===== config.mk =====
export PLATFORM = ihp-sg13g2
export DESIGN_NAME = serial_operand_feeder
export DESIGN_NICKNAME = d
export VERILOG_FILES = /design/src/rtl/serial_add_pkg.sv /design/src/rtl/serial_operand_feeder.sv
export SDC_FILE = /design/constraint.sdc
export NUM_CORES = 1
export LEC_CHECK = 0
export ABC_AREA = 1
export BUFFER_PORTS_ARGS = -buffer_cell sg13g2_buf_1
export CORE_UTILIZATION = 40
export CTS_CLUSTER_DIAMETER = 50
export DETAILED_ROUTE_END_ITERATION = 6
export SKIP_LAST_GASP = 1
export SYNTH_ARGS = -nofsm -noshare
export SYNTH_HDL_FRONTEND = slang
export SYNTH_SLANG_ARGS = --single-unit

===== constraint.sdc =====
create_clock -name clk -period 0.91 [get_ports clk]
set_input_delay 0.091 -clock clk [delete_from_list [all_inputs] [get_ports clk]]
set_output_delay 0.091 -clock clk [all_outputs]
set_load 0.005 [all_outputs]

===== src/rtl/serial_add_pkg.sv =====
// Definitions shared by the bit-serial adder slice: feeder FSM states and default geometry.
package serial_add_pkg;

  typedef enum logic [1:0] {
    ST_IDLE  = 2'd0,
    ST_SHIFT = 2'd1,
    ST_FLUSH = 2'd2
  } feeder_state_e;

  localparam int DEF_WIDTH      = 4;
  localparam int DEF_PAD_CYCLES = 2;

endpackage


===== src/rtl/serial_operand_feeder.sv =====
// Latches an operand pair, shifts it LSB-first into the serial adder, then appends flush cycles.
// Build option: define SIGN_EXT_EN to drive the latched operand MSBs during flush instead of 0.
module serial_operand_feeder
  import serial_add_pkg::*;
#(
  parameter int WIDTH      = DEF_WIDTH,
  parameter int PAD_CYCLES = DEF_PAD_CYCLES
) (
  input  logic             clk,
  input  logic             rst,
  input  logic             in_valid,
  output logic             in_ready,
  input  logic [WIDTH-1:0] op_a,
  input  logic [WIDTH-1:0] op_b,
  output logic             a,
  output logic             b,
  output logic             bit_valid,
  output logic             flush,
  output logic             frame_start,
  output logic             frame_last,
  output logic             busy,
  output logic [1:0]       dbg_state
);

  // Handshake: a pair is taken on any rising edge where in_valid && in_ready.
  // in_ready is high only while idle; in_valid at other times is ignored, never queued.

  localparam int CW = $clog2(WIDTH + PAD_CYCLES + 1);
  localparam logic [CW-1:0] W_C = CW'(WIDTH);
  localparam logic [CW-1:0] P_C = CW'(PAD_CYCLES);

  feeder_state_e    state_q;
  logic [CW-1:0]    cnt_q;
  logic [WIDTH-1:0] sa_q;
  logic [WIDTH-1:0] sb_q;
  logic             a_q, b_q, bit_valid_q, flush_q;
  logic             frame_start_q, frame_last_q, busy_q, in_ready_q;
  logic             pad_a, pad_b;

`ifdef SIGN_EXT_EN
  logic msb_a_q, msb_b_q;
  assign pad_a = msb_a_q;
  assign pad_b = msb_b_q;
`else
  assign pad_a = 1'b0;
  assign pad_b = 1'b0;
`endif

  // cnt_q counts data bits emitted in SHIFT, flush bits emitted in FLUSH.
  always_ff @(posedge clk or posedge rst) begin
    if (rst) begin
      state_q       <= ST_IDLE;
      cnt_q         <= '0;
      sa_q          <= '0;
      sb_q          <= '0;
      a_q           <= 1'b0;
      b_q           <= 1'b0;
      bit_valid_q   <= 1'b0;
      flush_q       <= 1'b0;
      frame_start_q <= 1'b0;
      frame_last_q  <= 1'b0;
      busy_q        <= 1'b0;
      in_ready_q    <= 1'b0;
`ifdef SIGN_EXT_EN
      msb_a_q       <= 1'b0;
      msb_b_q       <= 1'b0;
`endif
    end else begin
      case (state_q)
        ST_IDLE: begin
          cnt_q         <= '0;
          a_q           <= 1'b0;
          b_q           <= 1'b0;
          bit_valid_q   <= 1'b0;
          flush_q       <= 1'b0;
          frame_start_q <= 1'b0;
          frame_last_q  <= 1'b0;
          busy_q        <= 1'b0;
          if (in_valid && in_ready_q) begin
            state_q       <= ST_SHIFT;
            sa_q          <= op_a >> 1;
            sb_q          <= op_b >> 1;
            a_q           <= op_a[0];
            b_q           <= op_b[0];
            bit_valid_q   <= 1'b1;
            frame_start_q <= 1'b1;
            frame_last_q  <= (WIDTH == 1) && (PAD_CYCLES == 0);
            busy_q        <= 1'b1;
            in_ready_q    <= 1'b0;
            cnt_q         <= CW'(1);
`ifdef SIGN_EXT_EN
            msb_a_q       <= op_a[WIDTH-1];
            msb_b_q       <= op_b[WIDTH-1];
`endif
          end else begin
            in_ready_q <= 1'b1;
          end
        end
        ST_SHIFT: begin
          frame_start_q <= 1'b0;
          if (cnt_q != W_C) begin
            a_q          <= sa_q[0];
            b_q          <= sb_q[0];
            sa_q         <= sa_q >> 1;
            sb_q         <= sb_q >> 1;
            cnt_q        <= cnt_q + CW'(1);
            frame_last_q <= (PAD_CYCLES == 0) && (cnt_q == W_C - CW'(1));
          end else if (PAD_CYCLES > 0) begin
            state_q      <= ST_FLUSH;
            a_q          <= pad_a;
            b_q          <= pad_b;
            bit_valid_q  <= 1'b0;
            flush_q      <= 1'b1;
            cnt_q        <= CW'(1);
            frame_last_q <= (PAD_CYCLES == 1);
          end else begin
            state_q      <= ST_IDLE;
            cnt_q        <= '0;
            a_q          <= 1'b0;
            b_q          <= 1'b0;
            bit_valid_q  <= 1'b0;
            frame_last_q <= 1'b0;
            busy_q       <= 1'b0;
            in_ready_q   <= 1'b1;
          end
        end
        ST_FLUSH: begin
          if (cnt_q != P_C) begin
            cnt_q        <= cnt_q + CW'(1);
            frame_last_q <= (cnt_q == P_C - CW'(1));
          end else begin
            state_q      <= ST_IDLE;
            cnt_q        <= '0;
            a_q          <= 1'b0;
            b_q          <= 1'b0;
            flush_q      <= 1'b0;
            frame_last_q <= 1'b0;
            busy_q       <= 1'b0;
            in_ready_q   <= 1'b1;
          end
        end
        default: state_q <= ST_IDLE;
      endcase
    end
  end

  assign a           = a_q;
  assign b           = b_q;
  assign bit_valid   = bit_valid_q;
  assign flush       = flush_q;
  assign frame_start = frame_start_q;
  assign frame_last  = frame_last_q;
  assign busy        = busy_q;
  assign in_ready    = in_ready_q;
  assign dbg_state   = state_q;

endmodule

======== Word level (Yosys, flattened, before mapping) ========
Cells that the tools add are included.
W data, S select, Z words.
storage, ports and cells
  bits in registers ....................... 21
  word-level logic and storage cells ...... 68
  bits of input ports ..................... 11
  output and inout port bits .............. 10
cells by class
  multiplexer cells ....................... 33
  equality and inequality tests ........... 9
  $add $sub $neg .......................... 1
  reductions and logical operators ........ 13
operators by type and width
  kind                   count
  $mux W4                4
  $pmux W4 S2            2
  $mux W1                12
  $pmux W1 S2            5
  $pmux W1 S3            3
  $pmux W3 S3            1
  $reduce_and A3 Y1      3
  $ne A2 B2 Y1 const B   4
  $mux W2                3
  $mux W3                2
  $pmux W2 S3            1
  $reduce_and A2 Y1      3
  $reduce_bool A2 Y1     3
  $add A3 B1 Y3 const B  1
  $eq A3 B1 Y1 const B   1
  $ne A3 B2 Y1 const B   1
  $ne A3 B3 Y1 const B   1
  $reduce_bool A3 Y1     1
  $eq A2 B1 Y1 const B   1
  $eq A2 B2 Y1 const B   1
  $logic_not A2 Y1       1
  $reduce_or A2 Y1       1
  $logic_and A1 B1 Y1    1

======== Longest topological paths before layout ========
Gate-level depths: netlist of the first run.
  depth in word-level cells ............... 3
  mapped depth ............................ 8
  gate-level depth less buffers ........... 8

======== Worst setup path after synthesis of the first run ========
Ideal clock, no wire load.
  path type ............................... register -> register
  from .................................... register state_q[0], in the netlist dbg_state[0]
  to ...................................... register sa_q[1]
  period minus slack after synthesis ...... 0.807 ns
  arrival ................................. 0.681 ns
  cell stages (with the launch flop) ...... 8
  slack ................................... 0.103 ns
  cells stage by stage .................... dfrbpq_1 -> inv_1 -> nor2_2 -> buf_4 -> nor2_1 -> a21oi_1 -> nand2_2 -> o21ai_1
between the ends
  word-level cells in the longest chain between the ends .. 3
ends and longest elaborated chain
  what                                                                        RTL line                      source
  from (decl)                                                                 serial_operand_feeder.sv:32   feeder_state_e state_q;
  from (signal assigned)                                                      serial_operand_feeder.sv:52   state_q <= ST_IDLE;
  from (signal assigned)                                                      serial_operand_feeder.sv:80   state_q <= ST_SHIFT;
  from (signal assigned)                                                      serial_operand_feeder.sv:109  state_q <= ST_FLUSH;
  $eq A2 B1 Y1 / $logic_not A2 Y1 (equally long branches)                     serial_operand_feeder.sv:69   case (state_q)
  $ne A2 B2 Y1 (no source line) / $reduce_bool A2 Y1 (equally long branches)  n/a
  $reduce_and A3 Y1 (no source line)                                          n/a
  to (signal assigned)                                                        serial_operand_feeder.sv:81   sa_q <= op_a >> 1;
  to (signal assigned)                                                        serial_operand_feeder.sv:104  sa_q <= sa_q >> 1;
  to (decl)                                                                   serial_operand_feeder.sv:34   logic [WIDTH-1:0] sa_q;
Parallel ways exist; a longest one is shown, timed or not.
A chain may end at the register's enable or synchronous reset.

======== Worst setup path in the final report of the first run ========
  from .................................... register state_q[0], in the netlist dbg_state[0]
  to ...................................... register sb_q[1]
between the ends
  word-level cells in the longest chain between the ends .. 3
ends and longest elaborated chain
  what                                                                        RTL line                      source
  $eq A2 B1 Y1 / $logic_not A2 Y1 (equally long branches)                     serial_operand_feeder.sv:69
  $ne A2 B2 Y1 (no source line) / $reduce_bool A2 Y1 (equally long branches)  n/a
  $reduce_and A3 Y1 (no source line)                                          n/a
  to (signal assigned)                                                        serial_operand_feeder.sv:82   sb_q <= op_b >> 1;
  to (signal assigned)                                                        serial_operand_feeder.sv:105  sb_q <= sb_q >> 1;
  to (decl)                                                                   serial_operand_feeder.sv:35   logic [WIDTH-1:0] sb_q;
Parallel ways exist; a longest one is shown, timed or not.

==> results of run 1 <==
-- timing repair --
| action | CTS | global route |
|---|---|---|
| setup buffers | 0 | 3 |
| endpoints found under the setup margin | 4 | 13 |
| gates resized for setup | 1 | 4 |
| endpoints found under the hold margin | 0 | 0 |
| hold buffers | 0 | 0 |
-- state kept, by name, indices dropped and copies added, names as in the netlist, 2 cells and up --
| signal | count |
|---|---|
| cnt_q | 3 |
| sa_q | 3 |
| sb_q | 3 |
| dbg_state | 2 |
-- critical path: stages (launching register included) --
cell      delay, ns
dfrbpq_2       0.23
inv_1          0.05
nor2_2         0.09
buf_2          0.14
nor2_1         0.04
a21oi_1        0.08
nand2_2        0.06
o21ai_1        0.04
-- placed cells by master, fill, tap and decap left out --
cell type and count:
buf_1 27, nand2_1 23, dfrbpq_1 17, inv_1 15, nor2_1 11, buf_2 10
o21ai_1 8, nand2_2 6, nor2_2 5, a21oi_1 5, nand3_1 5, a21o_1 2
nand3b_1 2, dfrbpq_2 2, nor3_2 1, inv_2 1, xnor2_1 1, nor2b_1 1
a21oi_2 1, buf_8 1
-- worst paths after layout --
check | start | endpoint | slack [ns]
max in group asynchronous | rst | cnt_q[2] | 0.50
worst max register to register | dbg_state[0] | sb_q[1] | 0.07
worst min-delay path | op_b[3] | sb_q[2] | 0.07
worst min register to register | frame_last | frame_last | 0.30
worst max-delay path | dbg_state[0] | sb_q[1] | 0.07
min in group asynchronous | rst | sb_q[1] | 0.21
-- per-stage QoR --
stage	hold WS (ns)	instance area [um2]	total power [mW]	utilization [%]
6_report	0.0721	1970	3.04	50.6
5_1_grt	0.0589	1970	3.26	50.6
4_1_cts	0.0615	1940	3.04	49.8
3_5_place_dp	0.270	1890	2.76	48.5
3_3_place_gp	0.255	1890	2.73	48.5
2_1_floorplan	0.190	1680	2.46	-
-- power by group --
group / switching, mW / internal (mW) / total [mW]
Combinational: 0.561 / 0.472 / 1.03
Clock: 0.166 / 0.112 / 0.278
Sequential: 0.125 / 1.61 / 1.73
Total: 0.851 / 2.19 / 3.04
-- per-layer routing --
metal / global-route usage [%] / routed length (um) / up-vias
Metal3: 6.81 / 1130 / 15
Metal5: 0 / 0 / -
Metal2: 11.5 / 1600 / 315
Metal1: - / - / 423
Metal4: 0.150 / 71 / 0
-- area by class of cell --
class	instances	area [um2]	share of cell area [%]
Inverter	15	83.5	4.24
Multi-Input combinational cell	71	635	32.3
Sequential cell	19	934	47.5
Clock buffer	5	45.4	2.30
Timing Repair Buffer	33	265	13.5
Clock inverter	1	5.44	0.276
-- kinds of logic after synthesis --
family / count (synthesis) / share of synthesized area, %
DFF: 19 / 55.3
and+or+nand+nor: 54 / 27.3
buffers and inverters: 17 / 7.22
xor gates and xnor gates: 1 / 0.862
AOI/OAI and AO/OA: 16 / 9.38
==> results.ini, run 1 <==
[status]
status = finished, final reports clean

[sta]
clock-skew-final_ns = 0.00443
worstMarginPinSlew_ns = 0.146
relSlewSlack_pct = 94.2
finalWorstPathRequiredPeriod_ns = 0.843
final-hold-violation-count = 0
fin_ws_ns = 0.0671
maxSlewViolCount = 0
max_freq_ghz = 1.19
drv_fanout = 0
final.setup.tns_ns = 0
setup_viol = 0
post-route-period-util_pct = 92.6

[setup_path]
critPathMaxFanout = 8
crit_type = reg2reg
cp-start-kind = register
critPathRequiredTime_ns = 0.98
endpoint_kind = register
worstPathArrival_ns = 0.91
ff2ff_path_depth = 7

[floorplan]
tapCellCount = 0
fp.dieW_um = 99.9
initial_utilization_pct = 43.3
num_rows = 16
dieArea_um2 = 9980
io_pins = 21
die_height_um = 99.9
coreArea_um2 = 3890

[synth]
syn-num-nets = 118
yosysTopAreaCell = dfrbpq_1
synth_common_cells = nand2_1 (23), dfrbpq_1 (19), inv_1 (14)
synth_seq_area_share_pct = 55.3
synthFlopType = dfrbpq_1
syn_area_um2 = 1680
yosys_register_bits = 19
ys_warn_count = 1
yosys-top-cells-area = dfrbpq_1 (55%), nand2_1 (9.9%), nor2_1 (5.2%)
synth.distinct_cells = 18
yosysMostFrequentCell = nand2_1
avgSynthCellArea_um2 = 15.7
synth_top_cell_area_share_pct = 55.3
syn_inst = 107

[clock_network]
cts_sinks = 19
cts.path.max_buffers = 2
h-tree-depth = 2
numCtsBuffers = 5
tritoncts = built
root_buffer = buf_2
clk_pin_slew_ns = 0.06
clkLatencyLatePin_ns = 0.19

[power]
powerDensity_nw_per_um2 = 1550
p_leak_nw = 125
peakVddDrop_mv = 14.1

[routing]
viasPerCell = 5.23
drt_wl_total_um = 2800
routedWlPerCell_um = 19.4
vias = 753
dr.first_iter.drc_count = 42
first_pass_iters = 4
final_antenna_net_count = 0
drc = 0

[place]
place_congestion = 0.470
pre_cts_ws_ns = -0.000534
hpwl_um = 2270
dp_cells = 135
io_buffers = 20

[global_route]
gr-usage-all-layers_pct = 4.47
antenna_found_initial = 0
grt_max_degree = 9
grt_overflow = 0
grt_pass1_vias = 811
grt_pass1_wl_um = 4590

[cells_and_area]
nNetsFinal = 156
fillers = 242
drive_above_1_share_pct = 18.8
area_growth_pct = 16.9
fin_cells = 144
antenna-diode-count = 0

[hold_path]
hold_depth = 3
min_path_type = in2reg

[run]
maxCapViolCount = 0

Note: power is estimated with default switching activity, not from simulation.
==> run 2: changes to the inputs <==
CAP_MARGIN = 20   (was not set)
MAX_ROUTING_LAYER = Metal4   (was not set)
SLEW_MARGIN = 20   (was not set)
==> results.ini, run 2 (synthesis results as in run 1) <==
[cells_and_area]
nNetsFinal = 156  ; unchanged
antenna-diode-count = 0  ; unchanged
largestRegisters = cnt_q (3), sa_q (3), sb_q (3)
drive_above_1_share_pct = 18.8  ; unchanged
finalCoreUtilization_pct = 50.6  ; unchanged
fin_cells = 144  ; unchanged
final_common_cell = buf_1
area_growth_pct = 16.9  ; unchanged
layout_common_cells = buf_1 (27), nand2_1 (23), dfrbpq_1 (17)
fillers = 242  ; unchanged

[power]
pwr-share-comb_pct = 33.9  ; about the same
internal_power_mw = 2.19  ; about the same
power_frac_seq_pct = 56.8  ; about the same
clkPwrFrac_pct = 9.2  ; about the same
p_sw_mw = 0.855  ; +0.41%
peakVddDrop_mv = 14.1  ; +0.18%
p_leak_nw = 125  ; unchanged
powerDensity_nw_per_um2 = 1550  ; +0.11%
swShare_pct = 28.1  ; +0.086 points

[setup_path]
reg2reg_slack_ns = 0.07  ; about the same
crit_family = flip-flops
crit_chain = inv_1, nor2_2, buf_2, nor2_1, a21oi_1, nand2_2, o21ai_1
r2r-start = dbg_state[0]
crit_buf_inv = 2  ; unchanged
critPathMaxFanout = 8  ; unchanged
crit_path_max_incr_delay_ns = 0.23  ; about the same
cp-start-kind = register
critPathSlowestCell = dfrbpq_2
worstPathArrival_ns = 0.91  ; about the same
crit_type = reg2reg
r2r-end = sb_q[1]
endpoint_kind = register
ff2ff_path_depth = 7  ; unchanged
critPathRequiredTime_ns = 0.98  ; about the same

[sta]
worstMarginPinSlew_ns = 0.145  ; -0.00117 ns
clock-skew-final_ns = 0.00585  ; +0.00142 ns
finalWorstPathRequiredPeriod_ns = 0.845  ; +0.00199 ns
drv_fanout = 0  ; unchanged
final.setup.tns_ns = 0  ; unchanged
setup_viol = 0  ; unchanged
maxSlewViolCount = 0  ; unchanged
fin_hold_ws_ns = 0.0721  ; -0.00000380 ns
relSlewSlack_pct = 94.2  ; about the same
post-route-period-util_pct = 92.8  ; +0.22 points
max_freq_ghz = 1.18  ; -0.24%
final-hold-violation-count = 0  ; unchanged

[clock_network]
clkLatencyLatePin_ns = 0.19  ; about the same
cts.path.max_buffers = 2  ; unchanged
tritoncts = built
numCtsBuffers = 5  ; unchanged
cts_sinks = 19  ; unchanged
hold_buffers = 0  ; unchanged
root_buffer = buf_2
h-tree-depth = 2  ; unchanged
clk_pin_slew_ns = 0.06  ; about the same

[status]
status = finished, final reports clean

[global_route]
grt_max_degree = 9  ; unchanged
antenna_found_initial = 0  ; unchanged
grt_pass1_wl_um = 4590  ; +0.15%
grt_overflow = 0  ; unchanged
gr-usage-all-layers_pct = 6.22  ; +1.8 points
grt_pass1_vias = 815  ; +0.49%

[floorplan]
tapCellCount = 0  ; unchanged
initial_utilization_pct = 43.3  ; unchanged
fp.dieW_um = 99.9  ; unchanged
dieArea_um2 = 9980  ; unchanged
num_rows = 16  ; unchanged
coreArea_um2 = 3890  ; unchanged
die_height_um = 99.9  ; unchanged
io_pins = 21  ; unchanged

[routing]
wl_metal2_um = 1590  ; -0.87%
dr.first_iter.drc_count = 42  ; unchanged
wl_metal4_um = 94  ; +32%
final_antenna_net_count = 0  ; unchanged
drt_wl_total_um = 2800  ; +0.14%
viasPerCell = 5.25  ; +0.40%
first_pass_iters = 4  ; unchanged
routedWlPerCell_um = 19.5  ; +0.14%
metal3_length_um = 1120  ; -0.44%
drc = 0  ; unchanged
vias = 756  ; +0.40%

[hold_path]
holdPathEnd = sb_q[2]
hold_depth = 3  ; unchanged
min_path_type = in2reg
hp-start = op_b[3]

[place]
hpwl_um = 2270  ; unchanged
dp_cells = 135  ; unchanged
io_buffers = 20  ; unchanged
place_congestion = 0.582  ; +24%

[run]
maxCapViolCount = 0  ; unchanged

-- run 2: cell counts in the layout (fill, tap and decap cells not counted) --
Identical to the previous run, type by type.
-- run 2: power groups by stage --
stage,registers [mW],logic [mW],clock network [mW]
global route,1.76,1.19,0.322
floorplan,1.74,0.722,0
finish,1.73,1.03,0.282
CTS,1.73,1.02,0.290
detailed placement,1.75,1.01,0
global placement,1.74,0.988,0
-- run 2: metrics by stage --
stage | cell area, um2 | power, mW | setup slack, ns
2_1_floorplan | 1680 | 2.46 | 0.103
3_3_place_gp | 1890 | 2.73 | 0.0196
3_5_place_dp | 1890 | 2.76 | -0.000534
4_1_cts | 1940 | 3.04 | 0.0239
5_1_grt | 1970 | 3.26 | -0.00674
6_report | 1970 | 3.04 | 0.0651
-- run 2: layer usage --
layer   GRT usage, %  up-vias  share of wire, %
Metal5             -        -                 0
Metal4         0.150        0               3.4
Metal3          6.81       19                40
Metal2          11.5      315                57
Metal1             -      422                 -
-- run 2: worst reg2reg max path, stage by stage (launching register included) --
cell and delay [ns]:
dfrbpq_2 0.23, inv_1 0.05, nor2_2 0.09, buf_2 0.14, nor2_1 0.04, a21oi_1 0.08, nand2_2 0.06, o21ai_1 0.04
-- run 2: area by class of cell --
class	instances	area, um2	area share [%]
flip-flops and latches	19	934	47.5
multi-input cells	71	635	32.3
repair buffers	33	265	13.5
inverters	15	83.5	4.24
clock buffers	5	45.4	2.30
clock inverters	1	5.44	0.276
-- run 2: worst max path at each step --
stage,slack (ns),end,cells after the start,from
after floorplan,0.10,sa_q[1],7,dbg_state[0]
after global placement,0.02,in_ready,7,dbg_state[1]
after detailed placement,-0.0005,b,8,dbg_state[1]
after CTS,0.02,sb_q[1],7,dbg_state[0]
after global routing,-0.007,b,8,dbg_state[1]
final,0.07,sb_q[1],7,dbg_state[0]
-- run 2: what timing repair did --
action,in CTS,in global routing
setup buffers,0,3
setup endpoints to repair,4,13
gates resized for setup,1,4
pin swaps,0,0
==> run 3: changes to the inputs <==
ABC_AREA = 0   (was 1)
==> results.ini, run 3 <==
[status]
status = finished, final reports clean

[setup_path]
crit_type = reg2reg
critPathRequiredTime_ns = 0.98  ; about the same
crit_start = dbg_state[1]
crit_chain = nand2b_2, buf_2, mux2_1, mux2_1
crit_buf_inv = 1  ; -1
critPathMaxFanout = 4  ; -4
cp-start-kind = register
r2r-start = dbg_state[1]
ff2ff_path_depth = 4  ; -3
r2r-end = sb_q[1]
crit_path_max_incr_delay_ns = 0.22  ; about the same
worstPathArrival_ns = 0.92  ; about the same
endpoint_kind = register
crit_family = multiplexers
reg2reg_slack_ns = 0.07  ; about the same
critPathCapture = sb_q[1]
path_common_cell = mux2_1
crit_cells = 4  ; -3
critPathSlowestCell = dfrbpq_2

[synth]
ys_warn_count = 1  ; unchanged
synth_common_cells = dfrbpq_1 (19), mux2_1 (10), o21ai_1 (9)
synthFlopType = dfrbpq_1
synth_seq_area_share_pct = 52.2  ; -3.0 points
yosys_register_bits = 19  ; unchanged
yosysMostFrequentCell = dfrbpq_1
yosys-top-cells-area = dfrbpq_1 (52%), mux2_1 (10%), o21ai_1 (4.6%)
synth_top_cell_area_share_pct = 52.2  ; -3.0 points
syn-num-nets = 109  ; -7.6%
syn_area_um2 = 1780  ; +5.8%
yosysTopAreaCell = dfrbpq_1
avgSynthCellArea_um2 = 18.2  ; +16%
synth.distinct_cells = 27  ; +9
syn_inst = 98  ; -8.4%

[floorplan]
tapCellCount = 0  ; unchanged
fp.dieW_um = 102  ; +1.9%
io_pins = 21  ; unchanged
initial_utilization_pct = 41.9  ; -1.4 points
num_rows = 17  ; +1
die_height_um = 102  ; +1.9%
coreArea_um2 = 4260  ; +9.4%
dieArea_um2 = 10400  ; +3.8%

[place]
place_congestion = 0.574  ; -1.4%
io_buffers = 20  ; unchanged
dp_cells = 129  ; -4.4%
hpwl_um = 2490  ; +10%

[cells_and_area]
area_growth_pct = 16.2
antenna-diode-count = 0  ; unchanged
final_common_cell = buf_1
fin_cells = 137  ; -4.9%
largestRegisters = cnt_q (3), sa_q (3), sb_q (3)
drive_above_1_share_pct = 16.8  ; -2.0 points
layout_common_cells = buf_1 (31), dfrbpq_1 (15), buf_2 (11)
nNetsFinal = 149  ; -4.5%
finalCoreUtilization_pct = 48.6  ; -2.0 points

[routing]
drc = 0  ; unchanged
viasPerCell = 5.86  ; +12%
top_layer = Metal4
wl_metal4_um = 58  ; -38%
first_pass_iters = 4  ; unchanged
wl_metal2_um = 1730  ; +8.8%
final_antenna_net_count = 0  ; unchanged
vias = 803  ; +6.2%
metal3_length_um = 1360  ; +22%
dr.first_iter.drc_count = 69  ; +64%
drt_wl_total_um = 3150  ; +12%
routedWlPerCell_um = 23.0  ; +18%

[global_route]
grt_max_degree = 9  ; unchanged
antenna_found_initial = 0  ; unchanged
grt_pass1_wl_um = 5270  ; +15%
gr-usage-all-layers_pct = 6.51  ; +0.28 points
grt_overflow = 0  ; unchanged
grt_pass1_vias = 828  ; +1.6%

[hold_path]
hold_depth = 3  ; unchanged
min_path_type = in2reg

[clock_network]
cts.path.max_buffers = 2  ; unchanged
h-tree-depth = 2  ; unchanged
root_buffer = buf_2
clk_pin_slew_ns = 0.06  ; about the same
numCtsBuffers = 5  ; unchanged
tritoncts = built
clkLatencyLatePin_ns = 0.19  ; about the same
cts_sinks = 19  ; unchanged

[power]
p_leak_nw = 145  ; +16%
peakVddDrop_mv = 8.91  ; -37%
powerDensity_nw_per_um2 = 1550  ; +0.24%

[sta]
rsz0062_at_grt = yes
clock-skew-final_ns = 0.00333  ; -0.00252 ns
relSlewSlack_pct = 92.1  ; -2.1 points
final.setup.tns_ns = 0  ; unchanged
finalWorstPathRequiredPeriod_ns = 0.844  ; -0.000578 ns
drv_fanout = 0  ; unchanged
final-hold-violation-count = 0  ; unchanged
worstMarginPinSlew_ns = 0.197  ; +0.0519 ns
post-route-period-util_pct = 92.8  ; about the same
setup_viol = 0  ; unchanged
max_freq_ghz = 1.18  ; about the same
maxSlewViolCount = 0  ; unchanged

[run]
maxCapViolCount = 0  ; unchanged

[run 3: stage by stage]
step / hold slack (ns) / cell area [um2] / power [mW] / setup WS (ns)
floorplan: 0.187 / 1780 / 2.58 / 0.0561
global placement: 0.253 / 1990 / 2.86 / 0.0206
detailed placement: 0.256 / 1990 / 2.89 / -0.00953
CTS: 0.0461 / 2040 / 3.18 / 0.00414
global route: 0.0415 / 2070 / 3.41 / -0.00603
finish: 0.0535 / 2070 / 3.21 / 0.0657
[run 3: per-layer routing]
metal | global-route usage [%] | vias up
Metal1 | - | 422
Metal2 | 12.7 | 368
Metal3 | 6.71 | 13
Metal4 | 0 | 0
Metal5 | - | -
[run 3: worst min path at each step]
stage / from / end / slack [ns]
2_1_floorplan: op_a[3] / sa_q[2] / 0.19
3_3_place_gp: op_b[3] / sb_q[2] / 0.25
3_5_place_dp: op_b[3] / sb_q[2] / 0.26
4_1_cts: op_b[3] / sb_q[2] / 0.05
5_1_grt: op_b[3] / sb_q[2] / 0.04
6_report: op_b[3] / sb_q[2] / 0.05
[run 3: logic make-up after synthesis]
family          after synthesis  synth area share [%]
simple gates                 35                  18.3
compound gates               21                  11.9
xor+xnor                      2                  1.63
mux                          10                  10.2
flops                        19                  52.2
buf+inv                      11                  5.70
[run 3: layout make-up]
| type | instances | area, um2 |
|---|---|---|
| Fill cell | 258 | 2190 |
| Timing Repair Buffer | 38 | 294 |
| Sequential cell | 19 | 938 |
| Multi-Input combinational cell | 68 | 753 |
| Inverter | 6 | 34.5 |
| Clock inverter | 1 | 5.44 |
| Clock buffer | 5 | 45.4 |
[run 3: tightest hold or removal path: stages]
cell     delay (ns)
buf_1          0.05
nand2_1        0.03
o21ai_1        0.04
[run 3: power breakdown]
part	internal, mW	switching [mW]
combinational	0.634	0.543
clock	0.113	0.181
sequential	1.58	0.154
[run 3: timing repair]
| item | 4_1_cts | 5_1_grt |
|---|---|---|
| pin swaps | 0 | 1 |
| setup buffers | 0 | 2 |
| gates cloned | 0 | 0 |
| endpoints found under the setup margin | 2 | 13 |
| hold buffers | 0 | 0 |
| gates resized for setup | 1 | 7 |
